`src/rtl/alu_pkg.sv`:
```
// alu_pkg: shift mode constants and shift sequencer state encoding shared across the ALU
package alu_pkg;
   localparam logic [1:0] SH_LOGIC = 2'b00;
   localparam logic [1:0] SH_ARITH = 2'b01;
   localparam logic [1:0] SH_ROT   = 2'b10;
   localparam logic [1:0] SH_FILL  = 2'b11;
   typedef enum logic [1:0] {S_IDLE, S_SHIFT, S_DONE} state_t;
endpackage

```
`src/rtl/shift_step.sv`:
```
// shift_step: combinational single-position shifter (logical, arithmetic, rotate, fill)
module shift_step
   import alu_pkg::*;
#(
   parameter int WIDTH = 8
) (
   input  logic [WIDTH-1:0] d,
   input  logic             dir,
   input  logic [1:0]       mode,
   input  logic             fill,
   output logic [WIDTH-1:0] q
);
   logic in_r, in_l;
   // arithmetic left shifts in zero, same as logical
   assign in_r = mode == SH_ARITH ? d[WIDTH-1] : mode == SH_ROT ? d[0] : mode == SH_FILL ? fill : 1'b0;
   assign in_l = mode == SH_ROT ? d[WIDTH-1] : mode == SH_FILL ? fill : 1'b0;
   assign q = dir ? {in_r, d[WIDTH-1:1]} : {d[WIDTH-2:0], in_l};
endmodule

```
`src/rtl/shift_seq.sv`:
```
// shift_seq: serial shifter, one bit position per clock, done pulse when the result is ready
module shift_seq
   import alu_pkg::*;
#(
   parameter int WIDTH = 8,
   parameter int AMT_W = 3
) (
   input  logic             clk,
   input  logic             rst_n,
   input  logic             start,
   input  logic             dir,
   input  logic [1:0]       mode,
   input  logic             fill,
   input  logic [WIDTH-1:0] a,
   input  logic [AMT_W-1:0] amt,
   output logic             ready,
   output logic             busy,
   output logic             done,
   output logic [WIDTH-1:0] y
);
   state_t           state, nxt;
   logic [AMT_W-1:0] cnt;
   logic             dir_q, fill_q;
   logic [1:0]       mode_q;
   logic [WIDTH-1:0] y_sh;

   shift_step #(.WIDTH(WIDTH)) u_step (
      .d   (y),
      .dir (dir_q),
      .mode(mode_q),
      .fill(fill_q),
      .q   (y_sh)
   );

   always_comb begin
      nxt   = state == S_IDLE  ? (start ? (amt == '0 ? S_DONE : S_SHIFT) : S_IDLE)
            : state == S_SHIFT ? (cnt == AMT_W'(1) ? S_DONE : S_SHIFT)
            : S_IDLE;
      ready = state == S_IDLE;
      busy  = state == S_SHIFT;
      done  = state == S_DONE;
   end

   always_ff @(posedge clk or negedge rst_n) begin
      if (!rst_n) begin
         state  <= S_IDLE;
         y      <= '0;
         cnt    <= '0;
         dir_q  <= 1'b0;
         mode_q <= SH_LOGIC;
         fill_q <= 1'b0;
      end else begin
         state <= nxt;
         if (state == S_IDLE && start) begin
            y      <= a;
            cnt    <= amt;
            dir_q  <= dir;
            mode_q <= mode;
            fill_q <= fill;
         end else if (state == S_SHIFT) begin
            y   <= y_sh;
            cnt <= cnt - AMT_W'(1);
         end
      end
   end
endmodule

```
`config.mk`:
```
export PLATFORM = ihp-sg13g2
export DESIGN_NAME = shift_seq
export DESIGN_NICKNAME = d
export VERILOG_FILES = /design/src/rtl/alu_pkg.sv /design/src/rtl/shift_step.sv /design/src/rtl/shift_seq.sv
export SDC_FILE = /design/constraint.sdc
export NUM_CORES = 1
export LEC_CHECK = 0
export BUFFER_PORTS_ARGS = -buffer_cell sg13g2_buf_4
export CAP_MARGIN = 10
export CORE_AREA = 18 18 81 84
export CTS_CLUSTER_DIAMETER = 150
export DETAILED_ROUTE_END_ITERATION = 12
export DIE_AREA = 0 0 99 102
export GPL_TIMING_DRIVEN = 0
export PLACE_DENSITY_LB_ADDON = 0.1
export REMOVE_ABC_BUFFERS = 1
export SYNTH_ARGS = -nofsm -noshare
export SYNTH_HDL_FRONTEND = slang
export SYNTH_SLANG_ARGS = --single-unit
```
`constraint.sdc`:
```
create_clock -name clk -period 1.13 [get_ports clk]
set_clock_uncertainty 0.15 [all_clocks]
set_input_delay 0.226 -clock clk [delete_from_list [all_inputs] [get_ports clk]]
set_output_delay 0.226 -clock clk [all_outputs]
set_load 0.005 [all_outputs]
```
==> flow_summary.json <==
{
  "cts_tree": "done",
  "synth_comb_area_leader": "simple AND/OR/NAND/NOR gates",
  "drive_gt1_share_pct": 29.7,
  "tns_ns": 0,
  "dpl.hpwl_um": 2640,
  "drt-metal2-wl_um": 2010,
  "r2r-end": "cnt[2]",
  "synthToLayoutAreaGrowth_pct": 35.3,
  "hold_buffers": 0,
  "max-slew-margin-rel_pct": 90.3,
  "nets": 165,
  "drv_fanout": 0,
  "instances_no_fill": 148,
  "wl_metal3_um": 1490,
  "drtAntennaViolNets": 0,
  "cts_made_buffers": 5,
  "crit_slowest_cell": "dfrbpq_2",
  "r2r_setup_slack_ns": 0.07,
  "whs_ns": 0.0343,
  "metal4_length_um": 26,
  "hp-class": "primary input to flip-flop",
  "path_max_fanout": 8,
  "yosys.area_share.simple_pct": 17.2,
  "wl_um": 3520,
  "swShare_pct": 29.5,
  "via_per_inst": 5.45,
  "firstDrtPassIters": 4,
  "p_comb_share_pct": 43.7,
  "path_cells": "nand2b_2, inv_4, buf_16, buf_8",
  "syn_avg_cell_area_um2": 16.6,
  "std_cell_rows": 17,
  "synthCells": 101,
  "min_path_cells": 3,
  "final-hold-violation-count": 0,
  "final_common_cell": "buf_4",
  "crit_family": "flip-flops",
  "cap_viol_max_count": 0,
  "pre_cts_slack_ns": -0.248,
  "worstHoldStart": "a[5]",
  "utilization_pct": 56.5,
  "grt_usage_pct": 5.37,
  "synth.distinct_cells": 23,
  "worstSetupPathType": "flip-flop to output pin",
  "clock-sinks": 17,
  "vias": 806,
  "hold_end": "y[5]",
  "synth_xor_xnor_area_share_pct": 0,
  "min_period_ns": 1.07,
  "switchingPower_uw": 879,
  "critical_path_arrival_ns": 0.69,
  "htree_levels": 2,
  "pwr-share-seq_pct": 48.3,
  "synth_seq_cells": 17,
  "clk_latency_ns": 0.19,
  "die_h_um": 102,
  "worstReg2RegStart": "state[1]",
  "gp_congestion": 0.471,
  "p_clk_share_pct": 8.0,
  "endpoint_kind": "output pin",
  "p_int_uw": 2100,
  "status": "finished clean",
  "ioPinCount": 29,
  "fmax_mhz": 937,
  "path_buf_inv": 3,
  "grt_pass1_vias": 876,
  "crit_required_ns": 0.75,
  "ir_drop_mv": 7.67,
  "rr_worst_depth": 7,
  "yosysWarnings": 1,
  "rsz0062_at_grt": "false",
  "antennaDiodeCount": 0,
  "io_buffers": 28,
  "grt-ovfl-total": 0,
  "setup_viol": 0,
  "synth_mux_area_share_pct": 8.67,
  "cp_slowest_stage_delay_ns": 0.20,
  "clockBufferDepth": 2,
  "cp-start-kind": "flip-flop",
  "dp.cells": 134,
  "p_leak_uw": 0.123,
  "grt_antenna_before_repair": 0,
  "initial_core_util_pct": 41.8,
  "wl_per_cell_um": 23.8,
  "tap_cells": 0,
  "drt_iter0_markers": 31,
  "most-common-layout-cells": "29 x buf_4, 17 x o21ai_1, 16 x dfrbpq_1, 15 x nand2_1",
  "die_width_um": 99,
  "synth_area_um2": 1670,
  "grt_max_degree": 9,
  "powerDensity_nw_per_um2": 1320,
  "drc": 0,
  "yosysSeqAreaShare_pct": 49.7,
  "fp.dieArea_um2": 10100,
  "setup_ws_ns": 0.0632,
  "cts_root_buf": "buf_2",
  "drv_slew": 0,
  "fin_crit_sh_pct": 94.4,
  "tightest_slew_ns": 0.244,
  "core_area_um2": 4010,
  "clk_pin_slew_ns": 0.06,
  "synth_compound_area_share_pct": 17.2,
  "grt_pass1_wl_um": 5740
}
[worst min-delay path, stage by stage]
cell     delay (ns)
buf_4          0.06
nand2_1        0.03
o21ai_1        0.04
[registers in the layout (all words and copies together) (netlist names)]
name and cells:
cnt 3, mode_q 2, fill_q 1, y 8
dir_q 1, state 2
[metal layers]
| metal | GRT usage [%] | share of wire, % | vias up |
|---|---|---|---|
| Metal5 | 0 | 0 | - |
| Metal2 | 13.8 | 57 | 346 |
| Metal3 | 8.21 | 42 | 4 |
| Metal1 | - | - | 456 |
| Metal4 | 0 | 0.74 | 0 |
[worst max path at each step]
stage,startpoint,endpoint,slack [ns],cells after the start
final,state[1],busy,0.06,4
after global routing,state[1],cnt[2],0.001,6
after CTS,state[1],busy,0.01,4
after detailed placement,state[1],cnt[1],-0.25,7
after global placement,state[0],y[7],0.03,4
after floorplan,state[0],y[7],0.14,4
[power by group through the flow]
stage / clock (µW) / combinational [µW] / sequential [µW]
6_report: 238 / 1300 / 1440
5_1_grt: 277 / 1460 / 1470
4_1_cts: 246 / 1230 / 1420
3_5_place_dp: 0 / 1130 / 1430
3_3_place_gp: 0 / 1030 / 1460
2_1_floorplan: 0 / 658 / 1400
[metrics by stage]
stage                     total power (µW)  area (µm²)
after floorplan                       2060        1610
after global placement                2490        2020
after detailed placement              2560        2080
after CTS                             2890        2190
after global routing                  3210        2270
final                                 2980        2270
[cell usage after synthesis]
master    instances  share of area, %
nor3_1            1              0.54
nor2_2            1              0.65
inv_4             1              0.65
o21ai_1          17               9.2
nor2_1            3               1.3
nand2_1          15               6.5
and2_1            1              0.54
and2_2            1              0.65
nand2_2           1              0.65
nand2b_2          1              0.87
inv_1             8               2.6
a21oi_1           4               2.2
nand3_1           4               2.2
nand2b_1          4               2.2
buf_8             2               2.8
mux2_1            8               8.7
nor2b_1           1              0.54
a22oi_1           5               3.2
a21o_2            1              0.87
dfrbpq_1         17                50
buf_2             2               1.1
a221oi_1          2               1.7
nand4_1           1              0.65
[cells by family after synthesis]
family          Yosys count
compound gates           29
flops                    17
simple gates             34
buf+inv                  13
mux                       8
[timing repair]
item                                    CTS  global route
pin swaps                                 0             1
endpoints found under the setup margin   16             5
gates resized for setup                  11             2
setup buffers                             1             8
hold endpoints to repair                  0             0
[final cells by class]
| class | count | area [µm²] |
|---|---|---|
| fillers | 236 | 1740 |
| clock buffers | 5 | 45.4 |
| multi-input cells | 71 | 722 |
| repair buffers | 43 | 593 |
| clock inverters | 3 | 16.3 |
| inverters | 9 | 54.4 |
| flip-flops and latches | 17 | 835 |
No activity file was read; power rests on OpenSTA's default activity.
